**config.mk**
```make
export PLATFORM = asap7
export DESIGN_NAME = eth_rx_parser
export DESIGN_NICKNAME = d
export VERILOG_FILES = /design/src/rtl/eth_pkg.sv /design/src/rtl/sat_counter.sv /design/src/rtl/eth_rx_parser.sv
export SDC_FILE = /design/constraint.sdc
export NUM_CORES = 1
export LEC_CHECK = 0
export BUFFER_PORTS_ARGS = -buffer_cell BUFx3_ASAP7_75t_R
export CELL_PAD_IN_SITES_DETAIL_PLACEMENT = 1
export CELL_PAD_IN_SITES_GLOBAL_PLACEMENT = 1
export CORE_ASPECT_RATIO = 0.75
export CORE_MARGIN = 1
export CORE_UTILIZATION = 25
export CORNER = WC
export DETAILED_ROUTE_END_ITERATION = 12
export GPL_TIMING_DRIVEN = 0
export PLACE_DENSITY = 0.55
export SLEW_MARGIN = 20
export SYNTH_ARGS = -nofsm -noshare
export SYNTH_HDL_FRONTEND = slang
export SYNTH_SLANG_ARGS = --single-unit
```
**constraint.sdc**
```tcl
# times in ps, capacitances in fF
create_clock -name clk -period 1210 [get_ports clk]
set_clock_uncertainty 5 [all_clocks]
set_input_delay 242 -clock clk [delete_from_list [all_inputs] [get_ports clk]]
set_output_delay 242 -clock clk [all_outputs]
set_load 2 [all_outputs]
```
**src/rtl/eth_pkg.sv**
```systemverilog
// Shared Ethernet definitions: header byte offsets, receive FSM states and header payload.
package eth_pkg;

    localparam int unsigned SRC_OFF  = 6;
    localparam int unsigned TYPE_OFF = 12;
    localparam int unsigned PAY_OFF  = 14;

    typedef enum logic [2:0] {
        ST_IDLE,
        ST_DST,
        ST_SRC,
        ST_TYPE,
        ST_PAY,
        ST_DROP
    } rx_state_e;

    typedef struct packed {
        logic [47:0] dest;
        logic [47:0] src;
        logic [15:0] etype;
    } eth_hdr_t;

endpackage

```
**src/rtl/sat_counter.sv**
```systemverilog
// Statistics counter that sticks at all-ones instead of wrapping.
module sat_counter #(
    parameter int unsigned CNT_W = 16
) (
    input  logic             clk,
    input  logic             clear,
    input  logic             inc,
    output logic [CNT_W-1:0] count
);

    logic [CNT_W-1:0] cnt_q;

    always_ff @(posedge clk) begin
        if (clear) begin
            cnt_q <= '0;
        end else if (inc && (cnt_q != '1)) begin
            cnt_q <= cnt_q + CNT_W'(1);
        end
    end

    assign count = cnt_q;

endmodule

```
**src/rtl/eth_rx_parser.sv**
```systemverilog
// Byte-serial Ethernet receive parser: extracts DA/SA/EtherType, forwards payload with
// one cycle of latency, discards runts/oversize/aborted frames and counts outcomes.
module eth_rx_parser
    import eth_pkg::*;
#(
    parameter int unsigned MAX_PAYLOAD = 1500,
    parameter int unsigned CNT_W       = 16
) (
    input  logic             clk,
    input  logic             reset,
    input  logic [7:0]       rx_data,
    input  logic             rx_valid,
    input  logic             rx_sof,
    input  logic             rx_eof,
    output logic [47:0]      dest_mac,
    output logic [47:0]      src_mac,
    output logic [15:0]      ethertype,
    output logic             hdr_valid,
    output logic [7:0]       payload,
    output logic             tx_valid,
    output logic             tx_last,
    output logic             frame_err,
    output logic [CNT_W-1:0] good_cnt,
    output logic [CNT_W-1:0] err_cnt
);

    // Shared header-index / payload-length counter; must reach MAX_PAYLOAD+1.
    localparam int unsigned PCNT_W = $clog2(MAX_PAYLOAD + 2);
    localparam int unsigned BCNT_W = (PCNT_W > 4) ? PCNT_W : 4;

    rx_state_e         state_q;
    logic [BCNT_W-1:0] cnt_q;
    logic [47:0]       sh_dest_q;
    logic [47:0]       sh_src_q;
    logic [7:0]        sh_type_hi_q;
    eth_hdr_t          hdr_q;
    logic              hdr_valid_q;
    logic [7:0]        payload_q;
    logic              tx_valid_q;
    logic              tx_last_q;
    logic              frame_err_q;
    logic              good_q;

    always_ff @(posedge clk) begin
        if (reset) begin
            state_q      <= ST_IDLE;
            cnt_q        <= '0;
            sh_dest_q    <= '0;
            sh_src_q     <= '0;
            sh_type_hi_q <= '0;
            hdr_q        <= '0;
            hdr_valid_q  <= 1'b0;
            payload_q    <= '0;
            tx_valid_q   <= 1'b0;
            tx_last_q    <= 1'b0;
            frame_err_q  <= 1'b0;
            good_q       <= 1'b0;
        end else begin
            hdr_valid_q <= 1'b0;
            tx_valid_q  <= 1'b0;
            tx_last_q   <= 1'b0;
            frame_err_q <= 1'b0;
            good_q      <= 1'b0;
            if (rx_valid) begin
                if (rx_sof) begin
                    // A new frame always wins; abandoning a live frame is an error.
                    if ((state_q != ST_IDLE) && (state_q != ST_DROP)) begin
                        frame_err_q <= 1'b1;
                    end
                    sh_dest_q <= {sh_dest_q[39:0], rx_data};
                    cnt_q     <= BCNT_W'(1);
                    if (rx_eof) begin
                        frame_err_q <= 1'b1;
                        state_q     <= ST_IDLE;
                    end else begin
                        state_q <= ST_DST;
                    end
                end else begin
                    case (state_q)
                        ST_IDLE: ;
                        ST_DST: begin
                            sh_dest_q <= {sh_dest_q[39:0], rx_data};
                            cnt_q     <= cnt_q + BCNT_W'(1);
                            if (rx_eof) begin
                                frame_err_q <= 1'b1;
                                state_q     <= ST_IDLE;
                            end else if (cnt_q == BCNT_W'(SRC_OFF - 1)) begin
                                state_q <= ST_SRC;
                            end
                        end
                        ST_SRC: begin
                            sh_src_q <= {sh_src_q[39:0], rx_data};
                            cnt_q    <= cnt_q + BCNT_W'(1);
                            if (rx_eof) begin
                                frame_err_q <= 1'b1;
                                state_q     <= ST_IDLE;
                            end else if (cnt_q == BCNT_W'(TYPE_OFF - 1)) begin
                                state_q <= ST_TYPE;
                            end
                        end
                        ST_TYPE: begin
                            if (cnt_q == BCNT_W'(PAY_OFF - 2)) begin
                                sh_type_hi_q <= rx_data;
                                cnt_q        <= cnt_q + BCNT_W'(1);
                                if (rx_eof) begin
                                    frame_err_q <= 1'b1;
                                    state_q     <= ST_IDLE;
                                end
                            end else begin
                                // Last header byte: publish all fields together.
                                hdr_q       <= '{dest: sh_dest_q, src: sh_src_q,
                                                 etype: {sh_type_hi_q, rx_data}};
                                hdr_valid_q <= 1'b1;
                                cnt_q       <= '0;
                                if (rx_eof) begin
                                    good_q  <= 1'b1;
                                    state_q <= ST_IDLE;
                                end else begin
                                    state_q <= ST_PAY;
                                end
                            end
                        end
                        ST_PAY: begin
                            if (cnt_q == BCNT_W'(MAX_PAYLOAD)) begin
                                frame_err_q <= 1'b1;
                                state_q     <= rx_eof ? ST_IDLE : ST_DROP;
                            end else begin
                                payload_q  <= rx_data;
                                tx_valid_q <= 1'b1;
                                tx_last_q  <= rx_eof;
                                cnt_q      <= cnt_q + BCNT_W'(1);
                                if (rx_eof) begin
                                    good_q  <= 1'b1;
                                    state_q <= ST_IDLE;
                                end
                            end
                        end
                        ST_DROP: begin
                            if (rx_eof) begin
                                state_q <= ST_IDLE;
                            end
                        end
                        default: state_q <= ST_IDLE;
                    endcase
                end
            end
        end
    end

    sat_counter #(.CNT_W(CNT_W)) u_good_cnt (
        .clk   (clk),
        .clear (reset),
        .inc   (good_q),
        .count (good_cnt)
    );

    sat_counter #(.CNT_W(CNT_W)) u_err_cnt (
        .clk   (clk),
        .clear (reset),
        .inc   (frame_err_q),
        .count (err_cnt)
    );

    assign dest_mac  = hdr_q.dest;
    assign src_mac   = hdr_q.src;
    assign ethertype = hdr_q.etype;
    assign hdr_valid = hdr_valid_q;
    assign payload   = payload_q;
    assign tx_valid  = tx_valid_q;
    assign tx_last   = tx_last_q;
    assign frame_err = frame_err_q;

endmodule

```
* Word-level counts from Yosys, hierarchy flattened
Index checks and enable logic that the tools add are counted.
** Word-level totals
- Input bits :: 13
- Bits in registers :: 275
- Output and inout bits :: 156
- Word-level logic and storage cells :: 91
** Operators by class
- Mux-type cells :: 30
- Equality and inequality tests :: 16
- Bitwise gates (word level) :: 6
- Reductions and logical operators :: 20
- Add/subtract/negate cells :: 3
** Operators by type and width (number)
- $mux 48 :: 2
- $mux 11 :: 3
- $pmux 11 s3 :: 1
- $add 16x1->16 const B :: 2
- $ne 16x16->1 const B :: 2
- $mux 3 :: 10
- $eq 11x4->1 const B :: 2
- $pmux 3 s6 :: 1
- $reduce_and 4->1 :: 4
- $add 11x1->11 const B :: 1
- $eq 11x11->1 const B :: 1
- $eq 11x3->1 const B :: 1
- $mux 1 :: 11
- $ne 4x4->1 const B :: 2
- $reduce_or 4->1 :: 2
- $eq 3x2->1 const B :: 2
- $eq 3x3->1 const B :: 2
- $ne 3x3->1 const B :: 2
- $not 1->1 :: 6
- $reduce_and 3->1 :: 2
- $reduce_or 5->1 :: 1
- $reduce_bool 4->1 :: 1
- $reduce_or 2->1 :: 2
- $eq 3x1->1 const B :: 1
- other kinds (9) :: 11

* Depth between registers and ports, before layout
Gate-level depths: netlist of the first run.
- Depth in word-level cells :: 5
- Mapped depth :: 9
- Depth with buffers taken out :: 6

* Modules after synthesis
A second synthesis of the first run with hierarchy kept.
** Second synthesis, totals
- Cell total of the unflattened synthesis :: 1530
- Area, all modules :: 187.543 um^2
** By module, submodules not included
- eth_rx_parser :: instances 1, area each 161.721 um^2, sequential area each 70.859 um^2, cells an instance 1323
- sat_counter at u_good_cnt :: instances 1, area each 13.341 um^2, sequential area each 4.666 um^2, cells an instance 104
- sat_counter at u_err_cnt :: instances 1, area each 12.480 um^2, sequential area each 4.666 um^2, cells an instance 103

* Worst setup path after synthesis of the first run
Ideal clock, no wire load.
- Kind :: input to register
- Start :: input port rx_valid
- End :: register sh_dest_q[39]
- Data required time :: 1177.4 ps
- Cell stages on the path :: 7
- Arrival time :: 535.9 ps
- Slack :: 641.5 ps
- Setup time :: 27.6 ps
- Path buffers :: 5
- Cell sequence :: BUFx2 OA21x2 BUFx2 BUFx2 BUFx2 OA211x2 BUFx2
** Between the ends
- Word-level cells in the longest chain between the ends :: 1
** Ends and longest elaborated chain
- start: declaration :: RTL line eth_rx_parser.sv:12 : input logic rx_valid,
- $reduce_and 2->1 (no line)
- end signal: assignment :: RTL line eth_rx_parser.sv:70 : sh_dest_q <= {sh_dest_q[39:0], rx_data};
- end signal: assignment :: RTL line eth_rx_parser.sv:82 : sh_dest_q <= {sh_dest_q[39:0], rx_data};
- end: declaration :: RTL line eth_rx_parser.sv:33 : logic [47:0] sh_dest_q;
No other way between the ends.
A chain may end at the register's enable or synchronous reset.

* Worst setup path after layout of the first run
- Start :: register cnt_q[4]
- End :: register hdr_q, in the netlist dest_mac[2]
** Between the ends
- Word-level cells in the longest chain between the ends :: 3
** Ends and longest elaborated chain
- start: declaration :: RTL line eth_rx_parser.sv:32 : logic [BCNT_W-1:0] cnt_q;
- start signal: assignment :: RTL line eth_rx_parser.sv:83 : cnt_q <= cnt_q + BCNT_W'(1);
- start signal: assignment :: RTL line eth_rx_parser.sv:93 : cnt_q <= cnt_q + BCNT_W'(1);
- start signal: assignment :: RTL line eth_rx_parser.sv:104 : cnt_q <= cnt_q + BCNT_W'(1);
- $eq 11x4->1 :: RTL line eth_rx_parser.sv:102 : if (cnt_q == BCNT_W'(PAY_OFF - 2)) begin
- $not 1->1 (no line)
- $reduce_and 4->1 (no line)
- end signal: assignment :: RTL line eth_rx_parser.sv:111 : hdr_q <= '{dest: sh_dest_q, src: sh_src_q,
- end: declaration :: RTL line eth_rx_parser.sv:36 : eth_hdr_t hdr_q;
No other way between the ends.

==> impl_results.rst, run 1 <==
.. list-table::
   :header-rows: 1

   * - Metric
     - Value
   * - Outcome
     - completed
   * - Worst skew pair latency
     - 130 ps
   * - Sink count of the clock tree
     - 275
   * - Post-route setup slack
     - 594 ps
   * - Count of placed standard cells including taps
     - 1924
   * - Count of unresolved DRC violations after routing
     - 0
   * - Total Neg Setup Slack
     - 0 ps
   * - Worst setup SP type
     - register
   * - Post-CTS clock slew at the launch and capture registers of the worst setup and hold paths
     - 24 ps
   * - Net count after synthesis
     - 1555
   * - Total wire length
     - 4870 µm
   * - Setup slack of the most critical reg-to-reg path
     - 594 ps
   * - Post-CTS Hold Buffers
     - 0
   * - Post-DRT Antenna Nets
     - 0
   * - Worst Setup SP
     - cnt_q[4]
   * - Slew at the pin with the worst max-slew slack
     - 194 ps
   * - Worst R2R Path Depth
     - 8
   * - Final Max Tran Viols
     - 0
   * - Filler cell count
     - 3977
   * - Buffers from clock root to sink, at most
     - 3
   * - Area occupied by multi-input gates
     - 66.7 µm²
   * - Max FO, Critical Path
     - 10
   * - Sequential-to-total area share from yosys stat
     - 43.6%
   * - CTS H-tree depth
     - 1
   * - Relative area change from synthesis to final layout
     - 15.4%
   * - Input/output buffers
     - 166
   * - Main combinational cell family by area after synthesis
     - compound AO/OA/AOI/OAI gates
   * - Overall die width
     - 33.3 µm
   * - Antenna cell count
     - 0
   * - Starting DRT DRC Count
     - 303
   * - Number of nets in the final layout
     - 1741
   * - Storage cell area
     - 80.2 µm²
   * - Required time at the endpoint of the critical path
     - 1311 ps
   * - Final worst path period share
     - 50.9%
   * - Portion of synthesized cell area occupied by the leading cell type
     - 43.6%
   * - Leak
     - 3400 nW
   * - Routability-driven placement congestion ratio
     - 0.548
   * - Placeable core region
     - 726 µm²
   * - Initial DRT Pass Iterations
     - 4
   * - Start-to-end type of the worst setup path
     - reg -> reg
   * - Max-Slew Margin vs Limit
     - 39.4%
   * - Cell type with the highest aggregate area in the netlist
     - DFFHQNx1_ASAP7_75t_R
   * - Finish-stage setup viols
     - 0
   * - Data arrival, critical path
     - 717 ps
   * - Adder-cell area share of the yosys netlist
     - 0%
   * - Final critical delay including setup and external delays
     - 616 ps
   * - FP Rows
     - 86
   * - Netlist area before placement
     - 184 µm²
   * - Synthesized area divided by synthesized cell count
     - 0.119 µm²
   * - Worst R2R End
     - dest_mac[2]
   * - Hpwl dp
     - 3620 µm
   * - Hold Fails Final Rpt
     - 0
   * - Simple-gate share of the synthesized area
     - 9.78%
   * - Most area-consuming cells after synthesis
     - DFFHQNx1_ASAP7_75t_R 44%, OA211x2_ASAP7_75t_R 15%, BUFx2_ASAP7_75t_R 13%, AO21x1_ASAP7_75t_R 8.9%, INVx1_ASAP7_75t_R 6.6%
   * - Setup crit end kind
     - register
   * - Die height
     - 25.5 µm
   * - Count of vias placed by the detailed router
     - 13400
   * - Number of buffers inserted to repair setup after CTS
     - 0
   * - Synth warnings
     - 1
   * - Timing-limited maximum frequency
     - 1.62 GHz
   * - Worst setup path endpoint
     - dest_mac[2]
   * - Max cap viols
     - 0
   * - First-pass GRT wire length
     - 7220 µm
   * - Class of the most critical hold timing path
     - reg -> reg
   * - Initial Utilization
     - 25.3%
   * - TritonCTS clock tree
     - built
   * - Power Dens Cells
     - 1940 mW/mm²
   * - Boundary Pins
     - 169
   * - Via-per-instance ratio
     - 6.85
   * - Non-Filler Instances
     - 1954
   * - Synthesized-area fraction occupied by ao, oa, aoi and oai cells
     - 25.9%
   * - Aggregate global-route resource usage
     - 6.78%
   * - Unrepaired setup endpoints after global routing
     - false
   * - Fraction of layout cells with a size suffix above 1
     - 46.6%
   * - Die footprint
     - 849 µm²
   * - Routed wire length per instance
     - 2.49 µm
   * - Pin count of the biggest net entering global routing
     - 23
   * - Largest voltage drop on the vdd net
     - 0.776 mV
   * - Cell variety after synth
     - 36
   * - Worst flop-to-flop path startpoint
     - cnt_q[4]
   * - GRT overflow
     - 0
   * - Synthesis-stage register bit count
     - 275
   * - Worst slack at placement
     - 562 ps
   * - Via count of the first global-routing pass
     - 12400
   * - # resized after CTS
     - 0
   * - Clock root cell
     - BUFx8_ASAP7_75t_R
   * - Post-synthesis cell count
     - 1542
   * - Xor-xnor portion of the synthesized cell area
     - 0.642%
   * - Cts bufs inserted
     - 18
synthesized netlist by cell type:
cell / n
AO32x1_ASAP7_75t_R: 2
AOI21x1_ASAP7_75t_R: 7
BUFx6f_ASAP7_75t_R: 1
XNOR2x2_ASAP7_75t_R: 2
OAI21x1_ASAP7_75t_R: 12
OA21x2_ASAP7_75t_R: 8
OR3x1_ASAP7_75t_R: 16
OR3x2_ASAP7_75t_R: 1
OR5x2_ASAP7_75t_R: 3
NOR3x1_ASAP7_75t_R: 2
AO221x1_ASAP7_75t_R: 2
BUFx4f_ASAP7_75t_R: 1
AO22x1_ASAP7_75t_R: 1
AO21x1_ASAP7_75t_R: 187
AND4x1_ASAP7_75t_R: 8
AND2x2_ASAP7_75t_R: 7
XNOR2x1_ASAP7_75t_R: 4
OR5x1_ASAP7_75t_R: 4
BUFx3_ASAP7_75t_R: 14
AND2x4_ASAP7_75t_R: 2
DFFHQNx1_ASAP7_75t_R: 275
OR4x1_ASAP7_75t_R: 16
BUFx2_ASAP7_75t_R: 319
OR4x2_ASAP7_75t_R: 2
OA211x2_ASAP7_75t_R: 232
NAND2x1_ASAP7_75t_R: 73
INVx1_ASAP7_75t_R: 276
AO31x2_ASAP7_75t_R: 1
OA31x2_ASAP7_75t_R: 1
NOR2x2_ASAP7_75t_R: 1
NOR2x1_ASAP7_75t_R: 11
AND3x1_ASAP7_75t_R: 32
AND3x2_ASAP7_75t_R: 1
INVx2_ASAP7_75t_R: 2
XOR2x2_ASAP7_75t_R: 1
OR2x2_ASAP7_75t_R: 15
cell families (layout without fill, tap and decap cells):
| family | count (synthesis) | count (layout) |
|---|---|---|
| buf+inv | 613 | 809 |
| simple gates | 194 | 194 |
| compound gates | 453 | 453 |
| xor+xnor | 7 | 7 |
| flops | 275 | 275 |
cell type report:
| cell class | count | share of cell area, % |
|---|---|---|
| Buffer | 335 | 11.7 |
| Tap cell | 216 | 2.97 |
| Sequential cell | 275 | 37.8 |
| Inverter | 278 | 5.75 |
| Clock buffer | 23 | 2.96 |
| Multi-Input combinational cell | 654 | 31.5 |
| Timing Repair Buffer | 166 | 6.85 |
| Clock inverter | 7 | 0.536 |
metal layers:
| layer | vias to the layer above | global-route usage [%] | wire [µm] |
|---|---|---|---|
| M1 | 5208 | - | - |
| M2 | 7524 | 17.6 | 2300 |
| M3 | 544 | 12.3 | 2090 |
| M4 | 118 | 2.30 | 366 |
| M5 | 0 | 1.01 | 114 |
| M6 | 0 | 0 | 0 |
| M7 | - | 0 | 0 |
metrics by stage:
stage | util (%) | hold WS, ps | instance area, µm² | total power, mW
finish | 29.2 | 79.7 | 212 | 0.412
global route | 29.2 | 83.1 | 212 | 0.424
CTS | 29.2 | 80.7 | 212 | 0.416
detailed placement | 28.2 | 80.5 | 205 | 0.250
global placement | 28.2 | 78.6 | 205 | 0.250
floorplan | - | 75.3 | 184 | 0.244
worst max-delay path, stage by stage (launching register included):
cell and delay, ps:
DFFHQNx1_ASAP7_75t_R 108, AND4x1_ASAP7_75t_R 55, AND4x1_ASAP7_75t_R 72, AOI21x1_ASAP7_75t_R 78
NAND2x1_ASAP7_75t_R 69, BUFx3_ASAP7_75t_R 68, BUFx3_ASAP7_75t_R 55, OA211x2_ASAP7_75t_R 47
BUFx2_ASAP7_75t_R 26
power by group:
part / internal, mW / switching (mW) / leakage (nW)
clock network: 0.0883 / 0.0812 / 147
registers: 0.216 / 0.00203 / 699
logic: 0.00889 / 0.0130 / 2550
sequential cells by signal, indices dropped and copies added, names as in the netlist:
| register | flops |
|---|---|
| state_q | 3 |
| ethertype | 16 |
| u_err_cnt.count | 16 |
| hdr_valid | 1 |
| payload | 8 |
| sh_type_hi_q | 8 |
| src_mac | 48 |
| good_q | 1 |
| sh_dest_q | 48 |
| dest_mac | 48 |
| frame_err | 1 |
| cnt_q | 11 |
| tx_last | 1 |
| tx_valid | 1 |
| u_good_cnt.count | 16 |
| sh_src_q | 48 |
worst min path at each step:
stage	start	endpoint	cells after the start
after global routing	u_err_cnt.count[15]	u_err_cnt.count[15]	1
after floorplan	u_err_cnt.count[4]	u_err_cnt.count[4]	1
after global placement	u_err_cnt.count[15]	u_err_cnt.count[15]	1
after CTS	u_err_cnt.count[15]	u_err_cnt.count[15]	1
final	u_err_cnt.count[15]	u_err_cnt.count[15]	1
after detailed placement	u_err_cnt.count[15]	u_err_cnt.count[15]	1
placed cells by master (no fill, tap or decap), types with 4 or more instances in the layout:
master / Yosys / final
OR2x2_ASAP7_75t_R: 15 / 15
OAI21x1_ASAP7_75t_R: 12 / 12
AND2x2_ASAP7_75t_R: 7 / 7
XNOR2x1_ASAP7_75t_R: 4 / 4
INVx3_ASAP7_75t_R: 0 / 4
OR4x1_ASAP7_75t_R: 16 / 16
BUFx10_ASAP7_75t_R: 0 / 4
INVx1_ASAP7_75t_R: 276 / 276
OR3x1_ASAP7_75t_R: 16 / 16
AND3x1_ASAP7_75t_R: 32 / 32
DFFHQNx1_ASAP7_75t_R: 275 / 275
OR5x1_ASAP7_75t_R: 4 / 4
NAND2x1_ASAP7_75t_R: 73 / 73
AOI21x1_ASAP7_75t_R: 7 / 7
BUFx3_ASAP7_75t_R: 14 / 180
AO21x1_ASAP7_75t_R: 187 / 187
AND4x1_ASAP7_75t_R: 8 / 8
NOR2x1_ASAP7_75t_R: 11 / 11
OA21x2_ASAP7_75t_R: 8 / 8
BUFx16f_ASAP7_75t_R: 0 / 15
OA211x2_ASAP7_75t_R: 232 / 232
BUFx2_ASAP7_75t_R: 319 / 319
(Power assumes the default switching activity.)
==> run 2, diff against run 1 <==
--- a/config.mk
+++ b/config.mk
@@ -5,6 +5,7 @@
 export SDC_FILE = /design/constraint.sdc
 export NUM_CORES = 1
 export LEC_CHECK = 0
+export ABC_AREA = 1
 export BUFFER_PORTS_ARGS = -buffer_cell BUFx3_ASAP7_75t_R
 export CELL_PAD_IN_SITES_DETAIL_PLACEMENT = 1
 export CELL_PAD_IN_SITES_GLOBAL_PLACEMENT = 1
@@ -14,7 +15,7 @@
 export CORNER = WC
 export DETAILED_ROUTE_END_ITERATION = 12
 export GPL_TIMING_DRIVEN = 0
-export PLACE_DENSITY = 0.55
+export PLACE_DENSITY = 0.54
 export SLEW_MARGIN = 20
 export SYNTH_ARGS = -nofsm -noshare
 export SYNTH_HDL_FRONTEND = slang
==> constraint.sdc (replaced) <==
# times in ps, capacitances in fF
create_clock -name clk -period 605 [get_ports clk]
set_clock_uncertainty 5 [all_clocks]
set_input_delay 121 -clock clk [delete_from_list [all_inputs] [get_ports clk]]
set_output_delay 121 -clock clk [all_outputs]
set_load 2 [all_outputs]
==> impl_results.rst, run 2 <==
.. list-table::
   :header-rows: 1

   * - Metric
     - Value
   * - Aggregate global-route resource usage
     - 6.31%
   * - Cell type with the highest aggregate area in the netlist
     - DFFHQNx1_ASAP7_75t_R
   * - TritonCTS clock tree
     - built
   * - Setup crit end kind
     - register
   * - Required time at the endpoint of the critical path
     - 700 ps
   * - Post-CTS Hold Buffers
     - 0
   * - # resized after CTS
     - 0
   * - Via-per-instance ratio
     - 6.54
   * - Post-synthesis cell count
     - 1512
   * - Final critical delay including setup and external delays
     - 549 ps
   * - Routability-driven placement congestion ratio
     - 0.538
   * - Sink count of the clock tree
     - 275
   * - Starting DRT DRC Count
     - 229
   * - Filler cell count
     - 3995
   * - Most common cell after layout, fill and taps aside
     - INVx1_ASAP7_75t_R
   * - Via count of the first global-routing pass
     - 12300
   * - Synthesis-stage register bit count
     - 275
   * - Class of the most critical hold timing path
     - in -> reg
   * - Max cap viols
     - 0
   * - Placeable core region
     - 743 µm²
   * - Synth async-reset ratio
     - 0%
   * - Synth warnings
     - 1
   * - Final worst path period share
     - 90.7%
   * - Max-Slew Margin vs Limit
     - 47.6%
   * - Count of vias placed by the detailed router
     - 12600
   * - Power Dens Cells
     - 4150 mW/mm²
   * - Sequential-to-total area share from yosys stat
     - 42.5%
   * - Cts bufs inserted
     - 18
   * - Count of unresolved DRC violations after routing
     - 0
   * - Netlist area before placement
     - 189 µm²
   * - FP Rows
     - 87
   * - Data arrival, critical path
     - 644 ps
   * - Hpwl dp
     - 3550 µm
   * - Die height
     - 25.8 µm
   * - Outcome
     - completed
   * - Finish-stage setup viols
     - 0
   * - Number of nets in the final layout
     - 1712
   * - M4 wire length
     - 177 µm
   * - Initial DRT Pass Iterations
     - 4
   * - Initial Utilization
     - 25.4%
   * - Routed length on M3
     - 2200 µm
   * - Worst skew pair latency
     - 127 ps
   * - Total wire length
     - 4610 µm
   * - Pin count of the biggest net entering global routing
     - 22
   * - Die footprint
     - 869 µm²
   * - Final Max Tran Viols
     - 0
   * - Largest voltage drop on the vdd net
     - 1.66 mV
   * - Timing-limited maximum frequency
     - 1.82 GHz
   * - Clock root cell
     - BUFx8_ASAP7_75t_R
   * - Relative area change from synthesis to final layout
     - 15.2%
   * - Worst setup SP type
     - register
   * - Slew at the pin with the worst max-slew slack
     - 168 ps
   * - Number of buffers inserted to repair setup after CTS
     - 0
   * - Leak
     - 3280 nW
   * - Input/output buffers
     - 167
   * - Library cell with the highest instance count after synthesis
     - INVx1_ASAP7_75t_R
   * - CTS H-tree depth
     - 1
   * - Pwr Total
     - 0.902 mW
   * - Most used standard cells in the synthesized netlist
     - 298 x INVx1_ASAP7_75t_R, 275 x DFFHQNx1_ASAP7_75t_R, 160 x AOI21x1_ASAP7_75t_R
   * - Commonest non-fill, non-tap cells in the layout
     - 298 x INVx1_ASAP7_75t_R, 275 x DFFHQNx1_ASAP7_75t_R, 190 x BUFx3_ASAP7_75t_R
   * - GRT overflow
     - 0
   * - Start-to-end type of the worst setup path
     - reg -> reg
   * - Fraction of layout cells with a size suffix above 1
     - 38.8%
   * - Post-DRT Antenna Nets
     - 0
   * - Buffers from clock root to sink, at most
     - 3
   * - Post-route M2 wirelength
     - 2050 µm
   * - Max FO, Critical Path
     - 10
   * - Synth Flop Type
     - DFFHQNx1_ASAP7_75t_R
   * - Net count after synthesis
     - 1525
   * - Unrepaired setup endpoints after global routing
     - false
   * - Boundary Pins
     - 169
   * - Antenna cell count
     - 0
   * - First-pass GRT wire length
     - 6960 µm
   * - Most area-consuming cells after synthesis
     - DFFHQNx1_ASAP7_75t_R 43%, AOI21x1_ASAP7_75t_R 9.9%, INVx1_ASAP7_75t_R 6.9%, NAND2x1_ASAP7_75t_R 6.8%, OA21x2_ASAP7_75t_R 6.8%
   * - Synthesized area divided by synthesized cell count
     - 0.125 µm²
   * - Total Neg Setup Slack
     - 0 ps
   * - Post-CTS clock slew at the launch and capture registers of the worst setup and hold paths
     - 23 ps
   * - Hold Fails Final Rpt
     - 0
   * - Overall die width
     - 33.7 µm
   * - Cell variety after synth
     - 34
   * - Portion of synthesized cell area occupied by the leading cell type
     - 42.5%
   * - Routed wire length per instance
     - 2.39 µm
==> run 2: changes by cell type after synthesis, sizes merged, moves of 28 or more <==
cell   change
OA211    -126
OAI21     +28
AO21     -172
OA21     +118
AOI21    +153
NOR2      +51
BUF      -142
NAND2     +77
==> run 2: cell type report <==
type	instances	area, µm²	share of cell area [%]
multi-input cells	740	79.1	36.4
well taps	218	6.36	2.93
clock inverters	1	0.117	0.0537
clock buffers	28	7.52	3.46
flip-flops and latches	275	80.2	36.9
inverters	304	13.4	6.17
plain buffers	193	15.8	7.29
repair buffers	167	14.6	6.73
==> run 2: final timing paths <==
path                        startpoint                    to  slack (ps)  depth (start not counted)
hold / removal                  rx_eof               tx_last          30                          2
setup / recovery              cnt_q[2]          dest_mac[29]          56                         10
setup reg to reg              cnt_q[2]          dest_mac[29]          56                         10
hold reg to reg   u_good_cnt.count[15]  u_good_cnt.count[15]          74                          1
==> run 2: logic make-up (layout without fill, tap and decap cells) <==
kind of cell           count (synthesis)  count (layout)  synth area share, %
AO/OA/AOI/OAI                        452             452                 26.9
XOR/XNOR                              10              10                0.851
buffers and inverters                497             693                 15.5
flip-flops                           275             275                 42.5
AND/OR/NAND/NOR                      278             278                 14.2
==> run 2: power by group <==
group          switching [mW]  total, mW  internal [mW]
Sequential            0.00834      0.452          0.443
Combinational          0.0495     0.0902         0.0383
Clock                   0.156      0.360          0.204
Total                   0.214      0.902          0.685
==> run 2: critical path, stage by stage, from the launching register on <==
cell,delay (ps)
DFFHQNx1_ASAP7_75t_R,117
NOR2x2_ASAP7_75t_R,31
INVx2_ASAP7_75t_R,19
NOR2x2_ASAP7_75t_R,23
INVx1_ASAP7_75t_R,25
OAI21x1_ASAP7_75t_R,52
INVx2_ASAP7_75t_R,36
NAND2x2_ASAP7_75t_R,54
BUFx6f_ASAP7_75t_R,56
BUFx2_ASAP7_75t_R,57
OA21x2_ASAP7_75t_R,42
==> run 2: metrics by stage <==
step	util [%]	instance area (µm²)	hold WS [ps]	std cells	worst slack, ps
finish	29.2	217	29.9	1926	56.4
detailed placement	28.2	210	74.2	1897	23.6
global route	29.2	217	22.9	1926	36.8
floorplan	-	189	70.7	1512	141
CTS	29.2	217	23.5	1926	51.6
global placement	28.2	210	73.3	1897	28.3
==> run 2: per-layer routing <==
layer	up-vias	GRT usage, %	part of all wire (%)
M7	-	0	0
M6	0	0	0
M5	0	1.60	3.9
M4	155	1.21	3.8
M3	339	12.7	48
M2	7064	15.1	45
M1	5041	-	-
==> run 3, diff against run 2 <==
--- a/config.mk
+++ b/config.mk
@@ -6,7 +6,7 @@
 export NUM_CORES = 1
 export LEC_CHECK = 0
 export ABC_AREA = 1
-export BUFFER_PORTS_ARGS = -buffer_cell BUFx3_ASAP7_75t_R
+export BUFFER_PORTS_ARGS = -buffer_cell BUFx4_ASAP7_75t_R
 export CELL_PAD_IN_SITES_DETAIL_PLACEMENT = 1
 export CELL_PAD_IN_SITES_GLOBAL_PLACEMENT = 1
 export CORE_ASPECT_RATIO = 0.75
==> impl_results.rst, run 3 (synthesis gave the netlist of run 2 again) <==
.. list-table::
   :header-rows: 1

   * - Metric
     - Value
   * - Total net switching power
     - 0.214 mW
   * - Hold Fails Final Rpt
     - 0
   * - Die height
     - 25.8 µm
   * - Unrepaired setup endpoints after global routing
     - false
   * - Number of buffers inserted to repair setup after CTS
     - 0
   * - Routability-driven placement congestion ratio
     - 0.534
   * - Class of the most critical hold timing path
     - in -> reg
   * - Starting DRT DRC Count
     - 253
   * - Overall die width
     - 33.7 µm
   * - Commonest non-fill, non-tap cells in the layout
     - 298 x INVx1_ASAP7_75t_R, 275 x DFFHQNx1_ASAP7_75t_R, 170 x BUFx4_ASAP7_75t_R
   * - Cell count of the worst hold path
     - 2
   * - Boundary Pins
     - 169
   * - Max cap viols
     - 0
   * - Portion of total power attributed to combinational logic
     - 10.1%
   * - TritonCTS clock tree
     - built
   * - CTS H-tree depth
     - 1
   * - Sequential fraction of design power
     - 49.9%
   * - Required time at the endpoint of the critical path
     - 479 ps
   * - Power Dens Cells
     - 4120 mW/mm²
   * - Core occupancy in the finished layout
     - 29.6%
   * - Relative area change from synthesis to final layout
     - 16.5%
   * - Buffers from clock root to sink, at most
     - 3
   * - Finish-stage setup viols
     - 0
   * - Sum of buffers and inverters on the critical path
     - 3
   * - Switching share of power
     - 23.7%
   * - Initial DRT Pass Iterations
     - 4
   * - Worst Setup SP
     - frame_err
   * - FP Rows
     - 87
   * - Hpwl dp
     - 3540 µm
   * - Final critical delay including setup and external delays
     - 550 ps
   * - Kind of cell adding the most delay to the critical path
     - buffers and inverters
   * - Largest voltage drop on the vdd net
     - 1.82 mV
   * - Non-Filler Instances
     - 1928
   * - Setup slack of the most critical reg-to-reg path
     - 60 ps
   * - Max FO, Critical Path
     - 10
   * - Largest incremental delay on the critical path
     - 89 ps
   * - Die footprint
     - 869 µm²
   * - Max-Slew Margin vs Limit
     - 45.5%
   * - Fraction of layout cells with a size suffix above 1
     - 38.9%
   * - Count of unresolved DRC violations after routing
     - 0
   * - Final worst path period share
     - 91.0%
   * - Post-route setup slack
     - 54.5 ps
   * - Cell count along the critical path
     - 3
   * - Final Max Tran Viols
     - 0
   * - Worst R2R Path Depth
     - 10
   * - Start-to-end type of the worst setup path
     - reg -> out
   * - Via-per-instance ratio
     - 6.50
   * - Placeable core region
     - 743 µm²
   * - Sink count of the clock tree
     - 275
   * - Outcome
     - completed
   * - Worst flop-to-flop path startpoint
     - cnt_q[2]
   * - Number of nets in the final layout
     - 1712
   * - Pin count of the biggest net entering global routing
     - 22
   * - Data arrival, critical path
     - 424 ps
   * - Initial Utilization
     - 25.4%
   * - Worst setup path endpoint
     - frame_err
   * - Total Neg Setup Slack
     - 0 ps
   * - Worst setup SP type
     - register
   * - Setup crit end kind
     - primary output
   * - Cts bufs inserted
     - 18
   * - Post-CTS clock slew at the launch and capture registers of the worst setup and hold paths
     - 23 ps
   * - Slew at the pin with the worst max-slew slack
     - 175 ps
   * - First-pass GRT wire length
     - 6990 µm
   * - Worst skew pair latency
     - 128 ps
   * - Input/output buffers
     - 167
   * - Critical-path cell list
     - BUFx2 -> INVx1 -> BUFx4
   * - Post-CTS Hold Buffers
     - 0
   * - Internal power
     - 0.688 mW
   * - Post-DRT Antenna Nets
     - 0
   * - # resized after CTS
     - 0
   * - Via count of the first global-routing pass
     - 12300
   * - Clock root cell
     - BUFx8_ASAP7_75t_R
   * - Timing-limited maximum frequency
     - 1.82 GHz
   * - Leak
     - 3410 nW
   * - GRT overflow
     - 0
   * - Worst slack at placement
     - 27.9 ps
   * - Cell with the biggest individual delay on the critical path
     - INVx1_ASAP7_75t_R
   * - Count of placed standard cells including taps
     - 1897
   * - Total wire length
     - 4620 µm
   * - Aggregate global-route resource usage
     - 6.33%
   * - Most common cell after layout, fill and taps aside
     - INVx1_ASAP7_75t_R
   * - Routed wire length per instance
     - 2.40 µm
   * - Count of vias placed by the detailed router
     - 12500
   * - Antenna cell count
     - 0
   * - Filler cell count
     - 3986
   * - Share of power burned in the clock network
     - 40.0%
   * - Worst R2R End
     - dest_mac[35]
run 3: cell count changes in the layout (fill, tap and decap cells not counted), sizes merged:
cell	delta
BUF	-1
INV	+3
run 3: worst min-delay path by stage:
| stage | endpoint | start | slack, ps |
|---|---|---|---|
| global route | tx_last | rx_eof | 38 |
| CTS | tx_last | rx_eof | 39 |
| floorplan | u_good_cnt.count[4] | u_good_cnt.count[4] | 71 |
| global placement | u_good_cnt.count[4] | u_good_cnt.count[4] | 73 |
| detailed placement | u_good_cnt.count[4] | u_good_cnt.count[4] | 74 |
| finish | tx_last | rx_eof | 46 |
run 3: layer usage:
layer  track usage (%)  vias up  wire length, µm
M1                   -     5043                -
M2                15.7     6989             2110
M3                12.4      351             2160
M4                1.18      151              174
M5                1.52        0              170
M6                   0        0                0
M7                   0        -                0
run 3: cell type report:
class | count | area, µm² | area share [%]
Multi-Input combinational cell | 740 | 79.1 | 36.0
Clock buffer | 27 | 7.46 | 3.40
Clock inverter | 4 | 0.321 | 0.146
Inverter | 304 | 13.4 | 6.10
Buffer | 193 | 15.8 | 7.21
Sequential cell | 275 | 80.2 | 36.5
Tap cell | 218 | 6.36 | 2.89
Timing Repair Buffer | 167 | 17.0 | 7.76
run 3: power groups by stage:
stage | registers (mW) | logic, mW | clock network (mW)
6_report | 0.452 | 0.0914 | 0.363
5_1_grt | 0.452 | 0.0974 | 0.383
4_1_cts | 0.452 | 0.0926 | 0.371
3_5_place_dp | 0.466 | 0.0923 | 0
3_3_place_gp | 0.466 | 0.0919 | 0
2_1_floorplan | 0.465 | 0.0727 | 0
run 3: through the flow:
step / hold slack (ps) / power (mW) / cell area [µm²]
final: 45.9 / 0.906 / 220
after global routing: 37.7 / 0.932 / 220
after CTS: 39.5 / 0.915 / 220
after detailed placement: 74.4 / 0.558 / 212
after global placement: 73.3 / 0.558 / 212
after floorplan: 70.7 / 0.537 / 189
